--- src/rtl/pixel_streamer.sv ---
// Raster-scan pixel source: reads size_x*size_y pixels from the pixel RAM in
// address order and streams them, followed by size_x+1 zero flush pixels.
module pixel_streamer #(
  parameter int PIX_WIDTH  = 8,
  parameter int ADDR_WIDTH = 13
) (
  input  logic                  clk,
  input  logic                  rst,
  input  logic                  start,
  input  logic [11:0]           size_x,
  input  logic [11:0]           size_y,
  output logic [ADDR_WIDTH-1:0] ram_address,
  output logic                  ram_ren,
  input  logic [PIX_WIDTH-1:0]  ram_data_out,
  output logic [PIX_WIDTH-1:0]  pixel_out,
  output logic                  pixel_out_valid,
  input  logic                  pixel_out_ready,
  output logic                  pixel_flush,
  output logic                  frame_end,
  output logic                  busy,
  output logic                  err
);

  localparam int EW = PIX_WIDTH + 2;
  localparam logic [23:0] MAX_PIXELS = 24'(2 ** ADDR_WIDTH);

  typedef enum logic [1:0] {IDLE, READ, FLUSH, DRAIN} state_t;
  state_t state, state_next;

  logic [23:0]   frame_pixels, pixels_r;
  logic [11:0]   size_x_r, flush_cnt;
  logic          size_ok, slot_free, inflight, flush_push, pop;
  logic          last_read, last_flush;
  logic [EW-1:0] fifo0, fifo1, fifo0_next, fifo1_next;
  logic [1:0]    count, count_next;

  assign frame_pixels = {12'd0, size_x} * {12'd0, size_y};
  assign size_ok      = (size_x != 12'd0) && (size_y != 12'd0) && (frame_pixels <= MAX_PIXELS);
  // Occupancy plus the read in flight, deliberately ignoring this cycle's pop.
  assign slot_free    = ({1'b0, count} + {2'b00, inflight}) < 3'd2;
  assign pop          = pixel_out_valid && pixel_out_ready;
  assign last_read    = {{(24-ADDR_WIDTH){1'b0}}, ram_address} == (pixels_r - 24'd1);
  assign last_flush   = flush_cnt == size_x_r;

  always_ff @(posedge clk or posedge rst) begin
    if (rst) state <= IDLE;
    else     state <= state_next;
  end

  always_comb begin
    state_next = state;
    case (state)
      IDLE:  if (start && size_ok)           state_next = READ;
      READ:  if (ram_ren && last_read)       state_next = FLUSH;
      FLUSH: if (flush_push && last_flush)   state_next = DRAIN;
      DRAIN: if (pop && fifo0[0])            state_next = IDLE;
      default:                               state_next = IDLE;
    endcase
  end

  always_comb begin
    ram_ren    = 1'b0;
    flush_push = 1'b0;
    busy       = 1'b0;
    case (state)
      READ:    begin ram_ren    = slot_free; busy = 1'b1; end
      FLUSH:   begin flush_push = slot_free; busy = 1'b1; end
      DRAIN:   busy = 1'b1;
      default: busy = 1'b0;
    endcase
  end

  always_ff @(posedge clk or posedge rst) begin
    if (rst) begin
      ram_address <= '0;
      inflight    <= 1'b0;
      size_x_r    <= '0;
      pixels_r    <= '0;
      flush_cnt   <= '0;
      err         <= 1'b0;
    end else begin
      inflight <= ram_ren;
      if (state == IDLE && start) begin
        if (size_ok) begin
          err         <= 1'b0;
          size_x_r    <= size_x;
          pixels_r    <= frame_pixels;
          ram_address <= '0;
          flush_cnt   <= '0;
        end else begin
          err <= 1'b1;
        end
      end
      if (ram_ren)    ram_address <= ram_address + ADDR_WIDTH'(1);
      if (flush_push) flush_cnt   <= flush_cnt + 12'd1;
    end
  end

  // RAM data and a flush entry can land on the same edge; RAM data goes first.
  always_comb begin
    fifo0_next = fifo0;
    fifo1_next = fifo1;
    count_next = count;
    if (pop) begin
      fifo0_next = fifo1;
      count_next = count - 2'd1;
    end
    if (inflight) begin
      if (count_next == 2'd0) fifo0_next = {ram_data_out, 2'b00};
      else                    fifo1_next = {ram_data_out, 2'b00};
      count_next = count_next + 2'd1;
    end
    if (flush_push) begin
      if (count_next == 2'd0) fifo0_next = {{PIX_WIDTH{1'b0}}, 1'b1, last_flush};
      else                    fifo1_next = {{PIX_WIDTH{1'b0}}, 1'b1, last_flush};
      count_next = count_next + 2'd1;
    end
  end

  always_ff @(posedge clk or posedge rst) begin
    if (rst) begin
      fifo0 <= '0;
      fifo1 <= '0;
      count <= '0;
    end else begin
      fifo0 <= fifo0_next;
      fifo1 <= fifo1_next;
      count <= count_next;
    end
  end

  assign pixel_out_valid = count != 2'd0;
  assign pixel_out       = pixel_out_valid ? fifo0[EW-1:2] : '0;
  assign pixel_flush     = pixel_out_valid & fifo0[1];
  assign frame_end       = pixel_out_valid & fifo0[0];

endmodule

--- config.mk ---
export PLATFORM = asap7
export DESIGN_NAME = pixel_streamer
export DESIGN_NICKNAME = d
export VERILOG_FILES = /design/src/rtl/pixel_streamer.sv
export SDC_FILE = /design/constraint.sdc
export NUM_CORES = 1
export LEC_CHECK = 0
export BUFFER_PORTS_ARGS = -buffer_cell BUFx2_ASAP7_75t_R
export CORE_MARGIN = 1.5
export CORE_UTILIZATION = 57
export CORNER = TC
export DETAILED_ROUTE_END_ITERATION = 10
export GPL_TIMING_DRIVEN = 0
export PLACE_DENSITY = 0.9
export REMOVE_ABC_BUFFERS = 1
export SLEW_MARGIN = 0
export SYNTH_ARGS = -nofsm -noshare
export SYNTH_HDL_FRONTEND = slang
export SYNTH_SLANG_ARGS = --single-unit
--- constraint.sdc ---
# times in ps, capacitances in fF
create_clock -name clk -period 1150 [get_ports clk]
set_input_delay 345 -clock clk [delete_from_list [all_inputs] [get_ports clk]]
set_output_delay 345 -clock clk [all_outputs]
set_load 0.5 [all_outputs]
==> results_dict.tcl, run 1 <==
set metrics [dict create \
    viasPerCell 7.29 \
    fill_cells 1171 \
    drv_cap 0 \
    fin_crit_sh 0.977 \
    overflow 0 \
    grt_pass1_vias 9512 \
    synthArstFlopShare 1.00 \
    tightest_slew_ps 202 \
    cts_htree_levels 3 \
    core_sq_um 248 \
    setup.worst_path.class "primary input to flop" \
    ys_seq_elements 87 \
    cp.required_ps 1199 \
    num_io_pins 63 \
    skew_ps 5.97 \
    crit_arrival_ps 1172 \
    fmax_mhz 890 \
    synth_cells 1166 \
    synth_comb_area_leader "simple AND/OR/NAND/NOR gates" \
    hold_buffers 0 \
    diodes 0 \
    track_usage 0.0945 \
    synth.area.top_cells "DFFASRHQNx1, FAx1, AND2x2" \
    dp_worst_setup_slack_ps -248 \
    hold_viol 0 \
    drt_first_pass_iters 4 \
    ys_warn_count 1 \
    synth-compound-area-share 0.153 \
    grt_max_degree 47 \
    crit_top_cell "FAx1" \
    critPathMaxStageDelay_ps 72 \
    cts_made_buffers 9 \
    setup_viol_count_final 0 \
    die_w_um 18.9 \
    finalCriticalPeriod_ps 1123 \
    initial_core_util 0.580 \
    io_buffers 62 \
    whs_ps 53.0 \
    placed_area_sq_um 150 \
    avgSynthCellArea_sq_um 0.123 \
    synth_adder_area_share 0.146 \
    path_clk_slew_ps 31 \
    clk-insertion-delay-late_ps 68 \
    dp_hpwl_um 2020 \
    synth_seq_area_share 0.230 \
    postRouteWirelength_um 2790 \
    cts_root_buf "BUFx4" \
    final_area_sq_um 154 \
    max_slew_margin 0.369 \
    die_h_um 18.9 \
    yosys.area_share.simple 0.249 \
    globalplace.congestion 0.553 \
    cts_sinks 87 \
    grt_pass1_wl_um 4600 \
    vias 10200 \
    start_kind "primary input" \
    drc 0 \
    crit_chain "BUFx2, AND2x2, FAx1, INVx1, FAx1, INVx1, FAx1, INVx1, FAx1, INVx1, FAx1, OR2x2, OA21x2, OR4x1, OA211x2, NOR2x1, AO221x1, XNOR2x2, AND3x1, AND5x2, NAND2x2, AO221x1" \
    setup_ws_ps 27.0 \
    cpMaxStageDelayCell "FAx1" \
    outcome "finished, final reports clean" \
    hold_class "flop to flop" \
    synth.top_cell.area_share 0.230 \
    ys_types 41 \
    powerDensity_nw_per_um2 4810 \
    yosysMostFrequentCell "INVx1" \
    cts_buffer_depth 2 \
    synth_ff_type "DFFASRHQNx1" \
    leakage_nw 116 \
    synth_largest_area_cell "DFFASRHQNx1" \
    final_antenna_net_count 0 \
    crit_fanout 16 \
    drtIter0Drc 344 \
    synth_area_sq_um 144 \
    cts_tree "done" \
    final_util 0.623 \
    syn_to_final_growth_pct 7.53 \
    nets 1408 \
    die_area_sq_um 356 \
    ir_drop_mv 2.54 \
    rows 58 \
    drive_above_1_share 0.378 \
    slew_viol_final 0 \
    worstSetupEndpointType "flop" \
    finalSetupTns_ps 0 \
    synth_common_cells "INVx1, AND2x2, FAx1" \
    synth_xor_area_frac 0.123 \
    wl_per_cell_um 1.99 \
]
-- state kept, by name (all words and copies together) (netlist names) --
name         cells
fifo1           10
count            2
err              1
pixels_r        24
size_x_r        12
inflight         1
ram_address     13
state            2
fifo0           10
flush_cnt       12
-- timing repair --
item / 4_1_cts / 5_1_grt
setup buffers: 2 / 5
gates resized for setup: 5 / 0
endpoints found under the setup margin: 53 / 53
pin swaps: 4 / 4
gates cloned: 5 / 1
-- per-stage QoR --
stage	instances	total power, mW
2_1_floorplan	1193	0.600
3_3_place_gp	1371	0.651
3_5_place_dp	1372	0.659
4_1_cts	1395	0.733
5_1_grt	1401	0.774
6_report	1401	0.743
-- report_power, final --
part | total (mW) | switching (mW) | internal (mW)
combinational | 0.600 | 0.303 | 0.296
sequential | 0.0868 | 0.00993 | 0.0769
clock | 0.0566 | 0.0376 | 0.0190
-- layout by cell type, fill, tap and decap left out, types with 8 or more instances in the layout --
cell type	Yosys	final
OR2x2	23	23
XNOR2x2	76	76
BUFx2	45	62
AND2x2	178	178
AND3x1	47	47
OA211x2	29	29
AOI21x1	32	32
FAx1	92	92
NAND2x1	50	50
BUFx4	0	9
MAJx2	17	17
DFFASRHQNx1	87	87
OA21x2	38	38
AND4x1	20	20
XOR2x2	28	28
OR3x1	19	19
INVx1	201	200
TIEHIx1	1	87
OAI21x1	16	16
AO21x1	63	63
NOR2x1	37	37
OR4x1	8	8
-- worst max-delay path: cells and delay by family --
family          cells  cell delay, ps
fa+ha+maj           5             262
simple gates        7             252
compound gates      4             140
buf+inv             5             122
xor+xnor            1              39
-- final timing paths --
check	end	start	slack (ps)	cells past startpoint
worst min-delay path	pixels_r[17]	pixels_r[17]	53	1
worst max register to register	state[0]	state[1]	663	9
max in group asynchronous	size_x_r[7]	rst	744	3
worst min register to register	pixels_r[17]	pixels_r[17]	53	1
min in group asynchronous	ram_address[8]	rst	302	2
worst max-delay path	ram_address[8]	size_y[10]	27	22
-- area by class of cell --
cell class	count	area, sq um	share of cell area
tie cells	87	3.81	0.0246
clock inverters	7	1.63	0.0106
inverters	201	8.82	0.0571
well taps	116	3.38	0.0219
repair buffers	70	5.57	0.0361
flip-flops and latches	87	33.0	0.214
clock buffers	9	0.919	0.00595
multi-input cells	824	97.3	0.630
-- logic make-up (layout without fill, tap and decap cells) --
logic type | count (synthesis) | count (layout)
simple gates | 396 | 402
buf+inv | 260 | 287
compound gates | 203 | 203
xor+xnor | 110 | 110
fa+ha+maj | 109 | 109
flops | 87 | 87
other cells | 1 | 87
-- per-layer routing --
| metal | wire length (um) | global-route usage |
|---|---|---|
| M2 | 915 | 0.221 |
| M3 | 1500 | 0.204 |
| M4 | 328 | 0.0163 |
| M5 | 46 | 0.0152 |
| M6 | 0 | 0 |
| M7 | 0 | 0 |
Note: power is estimated with default switching activity, not from simulation.
==> run 2: changes to the inputs <==
--- a/config.mk
+++ b/config.mk
@@ -6,13 +6,12 @@
 export NUM_CORES = 1
 export LEC_CHECK = 0
 export BUFFER_PORTS_ARGS = -buffer_cell BUFx2_ASAP7_75t_R
-export CORE_MARGIN = 1.5
+export CORE_MARGIN = 2
 export CORE_UTILIZATION = 57
 export CORNER = TC
 export DETAILED_ROUTE_END_ITERATION = 10
 export GPL_TIMING_DRIVEN = 0
 export PLACE_DENSITY = 0.9
-export REMOVE_ABC_BUFFERS = 1
 export SLEW_MARGIN = 0
 export SYNTH_ARGS = -nofsm -noshare
 export SYNTH_HDL_FRONTEND = slang
==> results_dict.tcl, run 2 (same netlist as run 1, synthesis figures left out) <==
set metrics [dict create \
    outcome "finished, final reports clean" \
    num_io_pins 63 \
    final_cell_mix "INVx1, AND2x2, BUFx2" \
    rows 58 \
    cts_root_buf "BUFx4" \
    drtIter0Drc 268 \
    max_slew_margin 0.608 \
    fmax_mhz 891 \
    drv_cap 0 \
    die_w_um 19.9 \
    worstSetupEndpointType "flop" \
    drt_first_pass_iters 4 \
    final_common_cell "INVx1" \
    viasPerCell 7.09 \
    nets 1456 \
    io_buffers 58 \
    fin_crit_sh 0.976 \
    cts_sinks 87 \
    reg_top3 "pixels_r: 24 flops, ram_address: 13 flops" \
    setup.worst_path.class "primary input to flop" \
    tightest_slew_ps 125 \
    hold_viol 0 \
    crit_fanout 10 \
    start_kind "primary input" \
    vias 10300 \
    critPathMaxStageDelay_ps 100 \
    slew_viol_final 0 \
    overflow 0 \
    ir_drop_mv 2.97 \
    globalplace.congestion 0.560 \
    path_clk_slew_ps 30 \
    cpMaxStageDelayCell "FAx1" \
    drc 0 \
    core_sq_um 247 \
    diodes 0 \
    grt_max_degree 49 \
    clk-insertion-delay-late_ps 68 \
    hold_buffers 0 \
    cts_made_buffers 9 \
    cts_buffer_depth 2 \
    track_usage 0.0861 \
    leakage_nw 125 \
    dp_hpwl_um 2320 \
    postRouteWirelength_um 2790 \
    finalSetupTns_ps 0 \
    finalCriticalPeriod_ps 1122 \
    largest_reg_flops 24 \
    cts_tree "done" \
    crit_top_cell "FAx1" \
    grt_pass1_vias 9463 \
    grt_pass1_wl_um 4560 \
    skew_ps 4.92 \
    top_register "pixels_r" \
    syn_to_final_growth_pct 10.1 \
    crit_arrival_ps 1172 \
    die_h_um 19.9 \
    die_area_sq_um 395 \
    wl_per_cell_um 1.93 \
    cts_htree_levels 3 \
    cp_num_buf_inv 8 \
    placed_area_sq_um 155 \
    final_antenna_net_count 0 \
    whs_ps 54.3 \
    setup_viol_count_final 0 \
    cp.required_ps 1200 \
    drive_above_1_share 0.401 \
    final_area_sq_um 158 \
    initial_core_util 0.582 \
    crit_family "adder cells" \
    hold_class "flop to flop" \
    powerDensity_nw_per_um2 4680 \
]
-- run 2: cell count changes in the layout (fill, tap and decap cells not counted), sizes merged --
cell     change
BUF         +54
AND4         -1
INV          +2
NAND2        -3
CKINVDC      -2
AND5         -2
-- run 2: area by class of cell --
class	count	area, sq um
Sequential cell	87	33.0
Buffer	58	5.42
Tap cell	116	3.38
Tie cell	87	3.81
Fill cell	1146	88.8
Inverter	201	8.82
Clock buffer	9	0.919
Timing Repair Buffer	66	5.28
Multi-Input combinational cell	818	96.4
Clock inverter	7	1.17
-- run 2: where the power goes --
group | switching (mW) | total (mW) | internal [mW]
logic | 0.292 | 0.601 | 0.309
clock network | 0.0363 | 0.0547 | 0.0185
registers | 0.00714 | 0.0840 | 0.0769
total | 0.335 | 0.739 | 0.404
-- run 2: metal layers --
| layer | GRT usage | vias up | wire, um |
|---|---|---|---|
| M7 | 0 | - | 0 |
| M6 | 0 | 0 | 0 |
| M5 | 0.0125 | 0 | 41 |
| M4 | 0.0194 | 43 | 365 |
| M3 | 0.182 | 729 | 1440 |
| M2 | 0.204 | 5765 | 940 |
| M1 | - | 3737 | - |
-- run 2: worst paths after layout --
kind,end,cells past startpoint,slack [ps],from
worst min-delay path,pixels_r[14],1,54,pixels_r[14]
worst max register to register,state[0],11,702,pixels_r[1]
min in group asynchronous,fifo0[8],2,298,rst
worst max-delay path,size_x_r[2],25,28,size_y[7]
worst min register to register,pixels_r[14],1,54,pixels_r[14]
max in group asynchronous,flush_cnt[0],3,745,rst
-- run 2: what timing repair did --
action / 4_1_cts / 5_1_grt
gates resized for setup: 0 / 3
pin swaps: 1 / 6
setup buffers: 1 / 6
endpoints found under the setup margin: 4 / 57
cloned: 0 / 0
-- run 2: metrics by stage --
| step | std cells | power [mW] | utilization | setup WS, ps |
|---|---|---|---|---|
| floorplan | 1252 | 0.611 | - | 8.71 |
| global placement | 1426 | 0.655 | 0.628 | -60.5 |
| detailed placement | 1427 | 0.664 | 0.630 | -69.4 |
| CTS | 1444 | 0.720 | 0.638 | 7.88 |
| global route | 1449 | 0.769 | 0.640 | -4.13 |
| finish | 1449 | 0.739 | 0.640 | 27.9 |
==> run 3: changes to the inputs <==
--- a/config.mk
+++ b/config.mk
@@ -6,12 +6,13 @@
 export NUM_CORES = 1
 export LEC_CHECK = 0
 export BUFFER_PORTS_ARGS = -buffer_cell BUFx2_ASAP7_75t_R
-export CORE_MARGIN = 2
+export CORE_MARGIN = 1.2
 export CORE_UTILIZATION = 57
 export CORNER = TC
 export DETAILED_ROUTE_END_ITERATION = 10
 export GPL_TIMING_DRIVEN = 0
 export PLACE_DENSITY = 0.9
+export REMOVE_ABC_BUFFERS = 1
 export SLEW_MARGIN = 0
 export SYNTH_ARGS = -nofsm -noshare
 export SYNTH_HDL_FRONTEND = slang
==> results_dict.tcl, run 3 (same netlist as run 1, synthesis figures left out) <==
set metrics [dict create \
    crit_family "adder cells" \
    hp-start "pixels_r[17]" \
    cpMaxStageDelayCell "AND5x2" \
    slew_viol_final 0 \
    fmax_mhz 892 \
    clk-insertion-delay-late_ps 69 \
    die_w_um 18.3 \
    cp.required_ps 1211 \
    rows 58 \
    crit_top_cell "FAx1" \
    setup_viol_count_final 0 \
    hold_class "flop to flop" \
    powerDensity_nw_per_um2 4790 \
    cts_root_buf "BUFx4" \
    cp_num_buf_inv 3 \
    max_slew_margin 0.399 \
    grt_max_degree 46 \
    leakage_nw 116 \
    skew_ps 6.55 \
    crit_arrival_ps 1183 \
    multi_input_area_sq_um 97.3 \
    die_area_sq_um 334 \
    register_area_sq_um 33.0 \
    drive_above_1_share 0.378 \
    overflow 0 \
    crit_fanout 19 \
    outcome "finished, final reports clean" \
    final_cell_mix "INVx1, AND2x2, FAx1" \
    initial_core_util 0.580 \
    dp_worst_setup_slack_ps -251 \
    final_common_cell "INVx1" \
    wl_per_cell_um 1.93 \
    track_usage 0.0975 \
    ir_drop_mv 2.78 \
    final_antenna_net_count 0 \
    vias 10000 \
    io_buffers 62 \
    drtIter0Drc 246 \
    dp_hpwl_um 1950 \
    num_io_pins 63 \
    die_h_um 18.3 \
    drc 0 \
    drt_first_pass_iters 4 \
    cts_tree "done" \
    globalplace.congestion 0.553 \
    drv_cap 0 \
    core_sq_um 248 \
    finalCriticalPeriod_ps 1122 \
    r2r-start "state[1]" \
    stdcell_count 1400 \
    setup.worst_path.class "primary input to flop" \
    postRouteWirelength_um 2710 \
    rsz0062_at_grt "false" \
    tightest_slew_ps 192 \
    hold_viol 0 \
    cts_made_buffers 9 \
    diodes 0 \
    hold_buffers 0 \
    reg_top3 "pixels_r: 24 flops, ram_address: 13 flops" \
    gr-usage-m2 0.219 \
    syn_to_final_growth_pct 7.52 \
    finalSetupTns_ps 0 \
    fill_cells 1148 \
    start_kind "primary input" \
    viasPerCell 7.17 \
    setup_ws_ps 28.3 \
    grtUsagem3 0.212 \
    grt_pass1_wl_um 4480 \
    nets 1407 \
    crit_path_start "size_x[0]" \
    crit_chain "BUFx2, AND2x2, FAx1, INVx1, AND2x2, FAx1, XOR2x2, FAx1, INVx1, FAx1, MAJx2, AOI211x1, AOI21x1, OA211x2, NOR2x1, AO221x1, XNOR2x2, AND3x1, AND5x2, NAND2x2, AO32x1" \
    placed_cells_incl_taps 1372 \
    critPathMaxStageDelay_ps 68 \
    busiest_layer "M2" \
    cts_buffer_depth 2 \
    path_clk_slew_ps 34 \
    fin_crit_sh 0.975 \
    worstSetupEndpointType "flop" \
    cts_sinks 87 \
    top_register "pixels_r" \
    grt_pass1_vias 9546 \
    grt_use_m4 0.0206 \
    cts_htree_levels 3 \
    largest_reg_flops 24 \
]
[run 3: cell types whose count changed in the layout (fill, tap and decap cells not counted), moves of 2 or more]
cell,before,now
BUFx2,100,62
BUFx12f,4,0
NAND2x2,1,4
BUFx6f,3,0
BUFx4f,3,0
INVx4,2,0
CKINVDCx5p33,0,2
BUFx3,13,6
[run 3: metal layers]
layer	routed length, um	part of all wire
M2	869	0.32
M3	1440	0.53
M4	341	0.13
M5	56	0.021
M6	0	0
M7	0	0
[run 3: power breakdown]
group	switching, mW	total (mW)	internal (mW)
Sequential	0.00990	0.0868	0.0768
Clock	0.0379	0.0571	0.0192
Combinational	0.302	0.596	0.294
Total	0.350	0.740	0.390
[run 3: final timing paths]
path | end | slack [ps] | depth (start not counted)
min in group asynchronous | count[1] | 302 | 2
min | pixels_r[17] | 53 | 1
max in group asynchronous | flush_cnt[6] | 745 | 3
min reg2reg | pixels_r[17] | 53 | 1
max | flush_cnt[2] | 28 | 21
max reg2reg | state[1] | 664 | 9
[run 3: metrics by stage]
stage	hold WS (ps)	util	power, mW	area, sq um
after floorplan	52.1	-	0.600	142
after global placement	54.3	0.605	0.650	150
after detailed placement	54.9	0.607	0.657	150
after CTS	53.6	0.621	0.732	154
after global routing	55.6	0.623	0.769	154
final	53.2	0.623	0.740	154
[run 3: cell type report]
class | instances | area share
multi-input combinational | 824 | 0.630
tap | 116 | 0.0219
clock inverter | 7 | 0.0110
sequential | 87 | 0.214
inverter | 201 | 0.0571
timing repair buffer | 69 | 0.0355
tie | 87 | 0.0246
clock buffer | 9 | 0.00595
[run 3: repair_timing]
item / 4_1_cts / 5_1_grt
setup buffers: 2 / 4
gates resized for setup: 5 / 0
gates cloned: 5 / 1
setup endpoints to repair: 53 / 53
pin swaps: 4 / 5
[run 3: worst register-to-register path, stage delays in order (launching register included)]
cell and delay, ps:
DFFASRHQNx1 95, INVx1 35, OR3x1 62, INVx1 73
AND4x1 45, AND5x1 44, AND5x1 44, AND5x1 48
INVx1 15, OAI21x1 9
